[config.mk]
export PLATFORM = ihp-sg13g2
export DESIGN_NAME = uart_transmitter
export DESIGN_NICKNAME = d
export VERILOG_FILES = /design/src/rtl/uart_transmitter.sv
export SDC_FILE = /design/constraint.sdc
export NUM_CORES = 1
export LEC_CHECK = 0
export ABC_CLOCK_PERIOD_IN_PS = 3350
export BUFFER_PORTS_ARGS = -buffer_cell sg13g2_buf_2
export CORE_ASPECT_RATIO = 0.7
export CORE_MARGIN = 24
export CORE_UTILIZATION = 50
export DETAILED_ROUTE_END_ITERATION = 8
export PLACE_DENSITY = 0.81
export SLEW_MARGIN = 5
export SYNTH_ARGS = -nofsm -noshare
export SYNTH_HDL_FRONTEND = slang
export SYNTH_SLANG_ARGS = --single-unit
export TNS_END_PERCENT = 50
[constraint.sdc]
create_clock -name clk -period 3.35 [get_ports clk]
set_clock_uncertainty 0.15 [all_clocks]
set_input_delay 0.8375 -clock clk [delete_from_list [all_inputs] [get_ports clk]]
set_output_delay 0.8375 -clock clk [all_outputs]
set_load 0.03 [all_outputs]
[src/rtl/uart_transmitter.sv]
// UART transmit path: a one-byte holding buffer feeds an 8-data, even-parity,
// 1-stop serializer timed by a 16x oversample enable from baud_controller.

module baud_controller (
  input  logic       clk,
  input  logic       reset,
  input  logic [2:0] baud_select,
  output logic       sample_enable_c
);

  localparam int unsigned CNT_W = 14;

  logic [CNT_W-1:0] cnt_q, cnt_d;
  logic [CNT_W-1:0] limit_c;

  // Terminal counts for a 50 MHz clock at 16x the selected baud rate (300 .. 115200)
  always_comb begin
    limit_c = CNT_W'(10416);
    case (baud_select)
      3'd0: limit_c = CNT_W'(10416);
      3'd1: limit_c = CNT_W'(2603);
      3'd2: limit_c = CNT_W'(650);
      3'd3: limit_c = CNT_W'(325);
      3'd4: limit_c = CNT_W'(162);
      3'd5: limit_c = CNT_W'(80);
      3'd6: limit_c = CNT_W'(53);
      3'd7: limit_c = CNT_W'(26);
    endcase
    // >= lets a rate change mid-count wrap cleanly instead of running to overflow
    sample_enable_c = (cnt_q >= limit_c);
    cnt_d           = sample_enable_c ? '0 : cnt_q + CNT_W'(1);
  end

  always_ff @(posedge clk or posedge reset) begin
    if (reset) begin
      cnt_q <= '0;
    end else begin
      cnt_q <= cnt_d;
    end
  end

endmodule

module uart_transmitter #(
  parameter int unsigned TICKS_PER_BIT = 16,
  parameter int unsigned DATA_BITS     = 8
) (
  input  logic       clk,
  input  logic       reset,
  input  logic [2:0] baud_select,
  input  logic       Tx_EN,
  input  logic       Tx_WR,
  input  logic [7:0] Tx_DATA,
  output logic       TxD,
  output logic       Tx_BUSY,
  output logic       Tx_READY
);

  localparam int unsigned BYTE_W = 8;
  localparam int unsigned TICK_W = (TICKS_PER_BIT > 1) ? $clog2(TICKS_PER_BIT) : 1;
  localparam int unsigned BIT_W  = $clog2(DATA_BITS);
  localparam logic [TICK_W-1:0] TICK_LAST = TICK_W'(TICKS_PER_BIT - 1);
  localparam logic [BIT_W-1:0]  BIT_LAST  = BIT_W'(DATA_BITS - 1);

  typedef enum logic [2:0] {
    S_IDLE,
    S_START,
    S_DATA,
    S_PARITY,
    S_STOP
  } state_e;

  state_e              state_q, state_d;
  logic [TICK_W-1:0]   tick_q, tick_d;
  logic [BIT_W-1:0]    bit_q, bit_d;
  logic [BYTE_W-1:0]   shift_q, shift_d;
  logic                parity_q, parity_d;
  logic [BYTE_W-1:0]   buf_q, buf_d;
  logic                buf_full_q, buf_full_d;
  logic                txd_q, txd_d;
  logic                busy_q, busy_d;
  logic                ready_q, ready_d;
  logic                baud_en_c;
  logic                bit_end_c;
  logic                load_c;
  logic                accept_c;

  baud_controller u_baud (
    .clk             (clk),
    .reset           (reset),
    .baud_select     (baud_select),
    .sample_enable_c (baud_en_c)
  );

  // Next-state, buffer and output decode
  always_comb begin
    state_d    = state_q;
    tick_d     = tick_q;
    bit_d      = bit_q;
    shift_d    = shift_q;
    parity_d   = parity_q;
    buf_d      = buf_q;
    buf_full_d = buf_full_q;
    load_c     = 1'b0;
    accept_c   = Tx_EN && Tx_WR && !buf_full_q;
    bit_end_c  = baud_en_c && (tick_q == TICK_LAST);

    if (state_q != S_IDLE && baud_en_c) begin
      tick_d = bit_end_c ? '0 : tick_q + TICK_W'(1);
    end

    case (state_q)
      S_IDLE: begin
        load_c = buf_full_q && Tx_EN;
      end
      S_START: begin
        if (bit_end_c) begin
          state_d = S_DATA;
          bit_d   = '0;
        end
      end
      S_DATA: begin
        if (bit_end_c) begin
          shift_d = {1'b0, shift_q[BYTE_W-1:1]};
          if (bit_q == BIT_LAST) begin
            state_d = S_PARITY;
          end else begin
            bit_d = bit_q + BIT_W'(1);
          end
        end
      end
      S_PARITY: begin
        if (bit_end_c) begin
          state_d = S_STOP;
        end
      end
      S_STOP: begin
        if (bit_end_c) begin
          if (buf_full_q && Tx_EN) begin
            load_c = 1'b1;
          end else begin
            state_d = S_IDLE;
          end
        end
      end
      default: begin
        state_d = S_IDLE;
      end
    endcase

    // Load and accept are exclusive: load needs a full buffer, accept an empty one
    if (load_c) begin
      state_d    = S_START;
      tick_d     = '0;
      shift_d    = buf_q;
      parity_d   = ^buf_q;
      buf_full_d = 1'b0;
    end
    if (accept_c) begin
      buf_d      = Tx_DATA;
      buf_full_d = 1'b1;
    end

    case (state_q)
      S_START:  txd_d = 1'b0;
      S_DATA:   txd_d = shift_q[0];
      S_PARITY: txd_d = parity_q;
      default:  txd_d = 1'b1;
    endcase
    busy_d  = (state_d != S_IDLE);
    ready_d = !buf_full_d;
  end

  always_ff @(posedge clk or posedge reset) begin
    if (reset) begin
      state_q    <= S_IDLE;
      tick_q     <= '0;
      bit_q      <= '0;
      shift_q    <= '0;
      parity_q   <= 1'b0;
      buf_q      <= '0;
      buf_full_q <= 1'b0;
      txd_q      <= 1'b1;
      busy_q     <= 1'b0;
      ready_q    <= 1'b1;
    end else begin
      state_q    <= state_d;
      tick_q     <= tick_d;
      bit_q      <= bit_d;
      shift_q    <= shift_d;
      parity_q   <= parity_d;
      buf_q      <= buf_d;
      buf_full_q <= buf_full_d;
      txd_q      <= txd_d;
      busy_q     <= busy_d;
      ready_q    <= ready_d;
    end
  end

  assign TxD      = txd_q;
  assign Tx_BUSY  = busy_q;
  assign Tx_READY = ready_q;

endmodule
==> metrics, run 1 <==
status=completed; clock buffer count from CTS=9; Commonest cells post-synth=dfrbpq_1 (45), nor2_1 (32), mux2_1 (26), inv_1 (20), xnor2_1 (17); ant diodes=0; Final Instance Count excl. Fillers=approximately 300; Crit Path Category=input port to register; Hold Vio Cnt, Final=0; Worst R2R Setup Slack=approximately 1.4 ns; Clk Latency, worst-skew pair=about 0.22 ns; chip width=164 um; dpl hpwl=a little over 5000 um; DRC viols=0; fin area=a little under 5000 um2; Syn-to-layout area delta=4.65%; grt total ovfl=0; drt total wl=between 6000 and 7000 um; post-synthesis mux area share=11.3%; top cell type by total area after synthesis=dfrbpq_1; HP Class=register to register; CP Data Required Time=between 3 and 4 ns; Leak=~270 nW; Layout fillers=~470; Final #Nets=approximately 320; fmax=between 0.3 and 0.4 GHz; clock buffer depth=2; Post-CTS Setup Inserts=0; area of the multi-input gates=2150 um2; TAP cells=0; Yosys cell types=31; Synth Register Bits=between 40 and 50; routability cong.=around 0.47; pin count of the biggest net entering global routing=9; starting density of the core=around 54%; final setup vio count=0; max cap viols=0; Worst setup EP type=register; routed vias=between 1.5k and 2k; Core Region=approximately 8700 um2; Final Cycle Share=78.3%; H-tree depth=3; Worst-Margin Slew=around 0.48 ns; CP Launch Type=input port; PortBufs=17; First DRT Iteration DRCs=between 70 and 80; P per Cell Area=around 350 nW/um2; first drt pass iteration count=4; largest family of logic cells by synthesized area=simple AND/OR/NAND/NOR gates; share of layout cells above drive strength 1=between 10% and 20%; post-route worst setup slack=slightly above 0.7 ns; relative slew slack=80.9%; DR vias/cell=slightly above 6; # IOs=18; WL Metal4=between 80 and 90 um; Avg Cell Area, Syn=between 15 and 20 um2; CTS resizes=0; WHS=about 0.17 ns; die area=about 21000 um2; initial antenna violation count=0; placed insts=292; CTS tree=done; Synth Warn #=1; RSZ-0062 raised after global routing=false; worst vdd ir=between 0.005 and 0.006 V; die height=roughly 130 um; first-pass GRT wire length=between 10000 and 15000 um; worst-path maximum fanout=8; minimum clock period=~2.6 ns; Metal3 WL post-DR=3150 um; share of the synthesized area in the top cell type=around 47%; Area after DPL=~4800 um2; Tot GR Track Use=under 10%; post-synthesis sequential area ratio=~47%; FP Rows=20; arrival time at the worst endpoint=roughly 2.6 ns; Gate Count Post-Synth=between 200 and 300; max-fanout violation count=0; XOR/XNOR Fraction of Synth Area=under 10%; complex-gate fraction of the synthesized area=a little under a tenth; count leader, synth=dfrbpq_1; Final ANT Viol Nets=0; clock sink count=45; syn_nets=280; main area contributors after synthesis=dfrbpq_1 (47%), mux2_1 (10%), xnor2_1 (5.3%); Clock transition at path regs=approximately 0.040 ns; vias in the first global route=roughly 2k; WL per Instance=21.8 um; storage element area=roughly 2200 um2; Synth Flop Type=dfrbpq_1; Root Driver=buf_4; pins over their slew limit=0; TNS Setup=0 ns; routed length on Metal2=3380 um; Syn Std Cell Area=about 4700 um2; post-synthesis simple-gate area fraction=between 10% and 20%; CTS hold repair buffers=0; Place WS=between 0.5 and 0.6 ns
## path summary, 6_finish.rpt
path | start | end | depth (start not counted)
max | baud_select[1] | shift_q[6] | 11
max reg2reg | u_baud.cnt_q[0] | shift_q[6] | 9
min | parity_q | parity_q | 1
min in group asynchronous | reset | u_baud.cnt_q[4] | 2
max in group asynchronous | reset | buf_q[1] | 4
min reg2reg | parity_q | parity_q | 1
## stage by stage
stage               util, %  total power [W]
floorplan                 -          0.00140
global placement       54.4          0.00148
detailed placement     54.4          0.00149
CTS                    56.1          0.00170
global route           56.1          0.00179
finish                 56.1          0.00170
## registers in the layout, indices dropped and copies added, names as in the netlist, 3 cells and up
register and flops:
bit_q 3, buf_q 8, shift_q 8, state_q 3, tick_q 4, u_baud.cnt_q 14
## power by group
group / internal (W) / total (W) / switching (W)
Combinational: 0.000218 / 0.000410 / 0.000192
Clock: 0.000101 / 0.000210 / 0.000109
Sequential: 0.000975 / 0.00108 / 0.000101
## cell families after synthesis
kind of cell / count (synthesis)
and+or+nand+nor: 94
DFF: 45
AOI/OAI and AO/OA: 43
muxes: 29
buffers and inverters: 29
xor gates and xnor gates: 25
## cell type report
cell class | instances | area share [%]
clock buffers | 9 | 2.66
inverters | 20 | 2.22
repair buffers | 36 | 5.96
multi-input cells | 191 | 43.9
flip-flops and latches | 45 | 45.0
clock inverters | 3 | 0.333
## routing by layer
layer   GRT usage [%]  up-vias  part of all wire, %
Metal5              0        -                    0
Metal4              0        0                  1.3
Metal3           7.97       28                   48
Metal2           10.5      828                   51
Metal1              -     1018                    -
## critical path: stages
cell	delay [ns]
buf_2	0.08
buf_1	0.18
buf_1	0.16
nand2b_1	0.07
a221oi_1	0.18
nor4_1	0.10
nor3_2	0.21
a21oi_2	0.19
o21ai_1	0.15
buf_1	0.20
mux2_2	0.21
## placed cells by master, fill, tap and decap left out, types with 5 or more instances in the layout
cell,n
and2_1,5
nand2_1,16
a22oi_1,5
dfrbpq_1,45
nand3_1,8
nor2_1,32
a21oi_1,15
buf_1,19
o21ai_1,14
buf_2,17
inv_1,23
mux2_1,26
xnor2_1,17
nor3_1,6
xor2_1,8
nand4_1,5
buf_4,9
nand2b_1,5
Power figures use the tool's default switching activity.
==> run 2: changes to the inputs <==
Settings changed: ABC_CLOCK_PERIOD_IN_PS 3350 to 2500.
Clock period 3.35 ns to 2.5 ns, I/O delays scaled along.
==> run 2 against run 1 <==
  * First-iteration DRC count up 25%
  * Via count down 0.32%
  * Critical path type unchanged
  * Final cell count up 0.99%
  * Critical endpoint is now shift_q[7]
  * Sequential share of layout area down 0.40 points
==> metrics, run 2 (synthesis gave the netlist of run 1 again) <==
Layout fillers=467 (was 468); RSZ-0062 raised after global routing=false (unchanged); share of layout cells above drive strength 1=12.4% (was 11.2%); chip width=164 um (unchanged); Hold Vio Cnt, Final=0 (unchanged); Post-CTS Setup Inserts=0 (unchanged); initial antenna violation count=0 (unchanged); final setup vio count=0 (unchanged); first drt pass iteration count=4 (unchanged); TNS Setup=0 ns (unchanged); DRC viols=0 (unchanged); grt total ovfl=0 (unchanged); Leak=264 nW (was 266 nW); Reg2Reg Capture Point=shift_q[6] (unchanged); routability cong.=0.468 (was 0.466); TAP cells=0 (unchanged); vias in the first global route=1948 (was 2002); Root Driver=buf_4 (unchanged); dpl hpwl=5310 um (was 5140 um); Place WS=0.0375 ns (was 0.513 ns); Final ANT Viol Nets=0 (unchanged); post-route worst setup slack=0.262 ns (was 0.727 ns); PortBufs=17 (unchanged); Crit Path Category=input port to register (unchanged); DR vias/cell=6.08 (was 6.16); die area=21100 um2 (unchanged); max cap viols=0 (unchanged); commonest non-fill, non-tap cell in the layout=dfrbpq_1 (unchanged); starting density of the core=53.6% (unchanged); most frequent cells in the layout=dfrbpq_1 (45), nor2_1 (32), mux2_1 (26), inv_1 (23), buf_2 (20) (was dfrbpq_1 (45), nor2_1 (32), mux2_1 (26), inv_1 (23), buf_1 (19)); FP Rows=20 (unchanged); worst vdd ir=0.00313 V (was 0.00548 V); clock sink count=45 (unchanged); die height=129 um (unchanged); hold path cells=1 (unchanged); Biggest register=u_baud.cnt_q (unchanged); minimum clock period=between 2 and 2.5 ns; storage element area=2200 um2 (unchanged); Clock transition at path regs=0.04 ns (about the same); Worst-Margin Slew=0.468 ns (was 0.479 ns); area of the multi-input gates=2150 um2 (unchanged); H-tree depth=3 (unchanged); Final #Nets=321 (was 318); Tot GR Track Use=4.72% (was 4.55%); WL per Instance=22.1 um (was 21.8 um); Worst R2R Setup Slack=0.59 ns (was 1.41 ns); CP Launch Type=input port (unchanged); CP Data Required Time=2.46 ns (was 3.31 ns); status=completed (unchanged); pin count of the biggest net entering global routing=9 (unchanged); worst-path maximum fanout=8 (unchanged); Core Region=8750 um2 (unchanged); pins over their slew limit=0 (unchanged); clock buffer depth=2 (unchanged); Final Cycle Share=approximately nine tenths; Worst setup EP type=register (unchanged); fmax=between 0.4 and 0.5 GHz; max reg flops=14 (unchanged); largest registers=u_baud.cnt_q x14, buf_q x8, shift_q x8 (unchanged); CTS tree=done (unchanged); max-fanout violation count=0 (unchanged); drt total wl=6780 um (was 6610 um); relative slew slack=81.3% (was 80.9%); First DRT Iteration DRCs=95 (was 76); # IOs=18 (unchanged); Clk Latency, worst-skew pair=0.23 ns (was 0.22 ns); P per Cell Area=461 nW/um2 (was 346 nW/um2); first-pass GRT wire length=11300 um (was 11100 um); CTS hold repair buffers=0 (unchanged); arrival time at the worst endpoint=2.20 ns (was 2.58 ns); Syn-to-layout area delta=5.58% (was 4.65%); WHS Endpoint=parity_q (unchanged); routed vias=1868 (was 1874); HP Class=register to register (unchanged); ant diodes=0 (unchanged); launching point of the worst reg2reg path=u_baud.cnt_q[13] (was u_baud.cnt_q[0]); hold_sp=parity_q (unchanged); depth of the worst register-to-register path=9 (unchanged); clock buffer count from CTS=9 (unchanged); CTS resizes=0 (unchanged)
[run 2: layer usage]
metal	track usage, %	wire [um]	up-vias
Metal4	0	136	0
Metal5	0	0	-
Metal3	8.14	3280	33
Metal1	-	-	1021
Metal2	11.1	3370	814
[run 2: worst max-delay path by stage]
stage	start	to	slack, ns
3_3_place_gp	baud_select[2]	shift_q[6]	0.07
6_report	baud_select[1]	shift_q[7]	0.26
3_5_place_dp	baud_select[1]	shift_q[7]	0.04
5_1_grt	baud_select[1]	shift_q[6]	0.15
2_1_floorplan	baud_select[1]	shift_q[0]	0.28
4_1_cts	baud_select[1]	shift_q[6]	0.29
[run 2: layout make-up]
type	count	area share [%]
Timing Repair Buffer	39	6.79
Sequential cell	45	44.6
Multi-Input combinational cell	191	43.5
Inverter	20	2.20
Clock buffer	9	2.64
Clock inverter	3	0.330
[run 2: report_power, final]
part	switching (W)	internal (W)
combinational	0.000255	0.000295
clock	0.000153	0.000136
sequential	0.000133	0.00131
total	0.000541	0.00174
[run 2: critical path, stage by stage]
cell      delay (ns)
buf_2           0.08
buf_1           0.14
mux2_2          0.21
a221oi_1        0.19
nor4_1          0.10
nor3_2          0.20
a21oi_2         0.11
o21ai_1         0.12
buf_1           0.21
mux2_2          0.22
[run 2: stage by stage]
step                util (%)  cells  power, W  cell area, um2  hold WS [ns]
finish                  56.6    307   0.00228            4950         0.177
global route            56.6    307   0.00241            4950         0.184
CTS                     56.6    307   0.00230            4950         0.175
detailed placement      54.9    295   0.00200            4800         0.163
global placement        54.9    295   0.00198            4800         0.162
floorplan                  -    265   0.00188            4680         0.142
==> run 3: changes to the inputs <==
Settings changed: ABC_AREA from default to 1.
==> run 3 against run 2 <==
  * First-iteration DRC count decreased by 31%
  * Sequential power decreased by 19%
  * Total power decreased by 25%
  * Flip-flop and latch count unchanged
  * Register-to-register slack improved by 0.07 ns
  * Core utilization decreased by 0.40 points
  * Area after synthesis decreased by 5.7%
  * Setup slack improved by 0.10 ns
  * Highest routed layer unchanged
==> metrics, run 3 <==
status=completed (unchanged); pins over their slew limit=0 (unchanged); slowest library cell on the worst path=buf_1 (was mux2_2); storage element area=2200 um2 (unchanged); total power=0.00172 W (was 0.00228 W); Syn-to-layout area delta=7.93% (was 5.58%); Yosys cell types=24 (was 31); FP Rows=20 (unchanged); Final #Nets=358 (was 321); Root Driver=buf_4 (unchanged); fin area=4770 um2 (was 4950 um2); pin count of the biggest net entering global routing=9 (unchanged); chip width=160 um (was 164 um); vias in the first global route=2071 (was 1948); Hold Vio Cnt, Final=0 (unchanged); Syn Std Cell Area=4420 um2 (was 4680 um2); CP Data Required Time=2.46 ns (about the same); largest incremental delay on the critical path=0.20 ns (was 0.22 ns); depth of the worst register-to-register path=18 (was 9); fmax=0.468 GHz (was 0.447 GHz); Final ANT Viol Nets=0 (unchanged); count leader, synth=nand2_1 (was dfrbpq_1); most frequent cells in the layout=nand2_1 (57), dfrbpq_1 (45), nor2_1 (45), inv_1 (38) (was dfrbpq_1 (45), nor2_1 (32), mux2_1 (26), inv_1 (23), buf_2 (20)); WL Metal4=140 um (was 136 um); Layout fillers=473 (was 467); clock sink count=45 (unchanged); Avg Cell Area, Syn=14.5 um2 (was 17.7 um2); Worst-Margin Slew=0.240 ns (was 0.468 ns); max cap viols=0 (unchanged); routability cong.=0.470 (was 0.468); Core Region=8490 um2 (was 8750 um2); Clock transition at path regs=0.04 ns (about the same); TAP cells=0 (unchanged); # IOs=18 (unchanged); dpl hpwl=5340 um (was 5310 um); Worst R2R Setup Slack=0.66 ns (was 0.59 ns); arrival time at the worst endpoint=2.10 ns (was 2.20 ns); TNS Setup=0 ns (unchanged); Synth Register Bits=45 (unchanged); First DRT Iteration DRCs=66 (was 95); worst-path cell chain=buf_2 -> inv_1 -> nand2_2 -> nand2_1 -> nand2_1 -> nand2_1 -> nand2_1 -> nand3_1 -> nand2_1 -> nand2_1 -> nand2_1 -> nand2_1 -> nand2_1 -> nand2_1 -> nand2_2 -> nand2_2 -> nand2_2 -> nor2_2 -> buf_1 -> nand2_1 -> nor2b_1 -> nand2_1 (was buf_2 -> buf_1 -> mux2_2 -> a221oi_1 -> nor4_1 -> nor3_2 -> a21oi_2 -> o21ai_1 -> buf_1 -> mux2_2); Tot GR Track Use=4.91% (was 4.72%); Metal3 WL post-DR=3230 um (was 3280 um); CP Launch Type=input port (unchanged); ant diodes=0 (unchanged); CTS tree=done (unchanged); Synth Warn #=1 (unchanged); WL per Instance=19.7 um (was 22.1 um); final setup vio count=0 (unchanged); worst vdd ir=0.00209 V (was 0.00313 V); HP Class=register to register (unchanged); P per Cell Area=360 nW/um2 (was 461 nW/um2); post-route worst setup slack=0.363 ns (was 0.262 ns); hold path cells=1 (unchanged); Worst setup EP type=register (unchanged); die area=20300 um2 (was 21100 um2); DR vias/cell=5.73 (was 6.08); routed length on Metal2=3400 um (was 3370 um); DRC viols=0 (unchanged); Place WS=0.141 ns (was 0.0375 ns); grt total ovfl=0 (unchanged); PortBufs=17 (unchanged); starting density of the core=52.0% (was 53.6%); largest registers=u_baud.cnt_q x14, buf_q x8, shift_q x8 (unchanged); commonest non-fill, non-tap cell in the layout=nand2_1 (was dfrbpq_1); max reg flops=14 (unchanged); die height=127 um (was 129 um); share of the synthesized area in the top cell type=49.9% (was 47.1%); Biggest register=u_baud.cnt_q (unchanged); drt total wl=6770 um (was 6780 um); CTS hold repair buffers=0 (unchanged); max-fanout violation count=0 (unchanged); top cell type by total area after synthesis=dfrbpq_1 (unchanged); syn_nets=319 (was 280); initial antenna violation count=0 (unchanged); Gate Count Post-Synth=304 (was 265); share of layout cells above drive strength 1=14.5% (was 12.4%); Crit Path Category=input port to register (unchanged); Area after DPL=4620 um2 (was 4800 um2); RSZ-0062 raised after global routing=false (unchanged); worst-path maximum fanout=8 (unchanged); area of the multi-input gates=1910 um2 (was 2150 um2); first drt pass iteration count=4 (unchanged); Clk Latency, worst-skew pair=0.23 ns (about the same); Synth Flop Type=dfrbpq_1 (unchanged); main area contributors after synthesis=dfrbpq_1 (50%), nand2_1 (9.4%), nor2_1 (7.4%) (was dfrbpq_1 (47%), mux2_1 (10%), xnor2_1 (5.3%)); relative slew slack=90.4% (was 81.3%); Finished Core Util=56.2% (was 56.6%); post-synthesis sequential area ratio=49.9% (was 47.1%); most used cell, CP=nand2_1; Commonest cells post-synth=nand2_1 (57), dfrbpq_1 (45), nor2_1 (45), inv_1 (35) (was dfrbpq_1 (45), nor2_1 (32), mux2_1 (26), inv_1 (20), xnor2_1 (17)); minimum clock period=2.14 ns (was 2.24 ns); CTS resizes=0 (unchanged); clock buffer count from CTS=9 (unchanged); Final Cycle Share=85.5% (was 89.5%); clock buffer depth=2 (unchanged); Leak=254 nW (was 264 nW); H-tree depth=3 (unchanged); first-pass GRT wire length=11500 um (was 11300 um); Post-CTS Setup Inserts=0 (unchanged); routed vias=1972 (was 1868)
-- run 3: cell types whose count changed in the layout (fill, tap and decap cells not counted), moves of 5 or more --
cell,previous run,this run
nand2_1,16,57
mux2_1,26,4
inv_1,23,38
nor2_1,32,45
nand2_2,0,11
nor3_1,6,17
nand3_1,8,18
xnor2_1,17,8
nor2b_1,4,12
o21ai_1,14,6
xor2_1,8,2
and2_1,5,0
nand4_1,5,0
-- run 3: metrics by stage --
step | hold slack (ns) | std cells
floorplan | 0.108 | 304
global placement | 0.130 | 332
detailed placement | 0.133 | 332
CTS | 0.145 | 344
global route | 0.162 | 344
finish | 0.146 | 344
-- run 3: per-layer routing --
metal	GRT usage, %	part of all wire (%)	up-vias
Metal5	0	0	-
Metal4	0.159	2.1	0
Metal3	8.33	48	25
Metal2	11.5	50	874
Metal1	-	-	1073
-- run 3: where the power goes --
group          total [W]  switching [W]  internal (W)
clock           0.000288       0.000152      0.000136
combinational   0.000273       0.000152      0.000121
sequential       0.00116      0.0000535       0.00110
-- run 3: critical path, delay by kind of cell --
kind | cells | cell delay (ns)
buffers and inverters | 3 | 0.34
and+or+nand+nor | 19 | 1.16
-- run 3: cell families (layout without fill, tap and decap cells) --
group	after synthesis	in the layout	share of synthesized area, %
xor+xnor	10	10	3.29
mux	4	4	1.64
buf+inv	45	85	6.94
flops	45	45	49.9
simple gates	170	170	31.6
compound gates	30	30	6.65
-- run 3: cell type report --
cell class,count,share of cell area (%)
Timing Repair Buffer,32,5.56
Inverter,41,5.14
Multi-Input combinational cell,214,40.0
Clock buffer,9,2.74
Clock inverter,3,0.342
Sequential cell,45,46.2
-- run 3: worst paths after layout --
kind,startpoint,endpoint
worst min-delay path,u_baud.cnt_q[0],u_baud.cnt_q[0]
worst max-delay path,baud_select[1],shift_q[4]
max in group asynchronous,reset,shift_q[0]
min in group asynchronous,reset,shift_q[7]
worst max register to register,u_baud.cnt_q[0],u_baud.cnt_q[13]
worst min register to register,u_baud.cnt_q[0],u_baud.cnt_q[0]
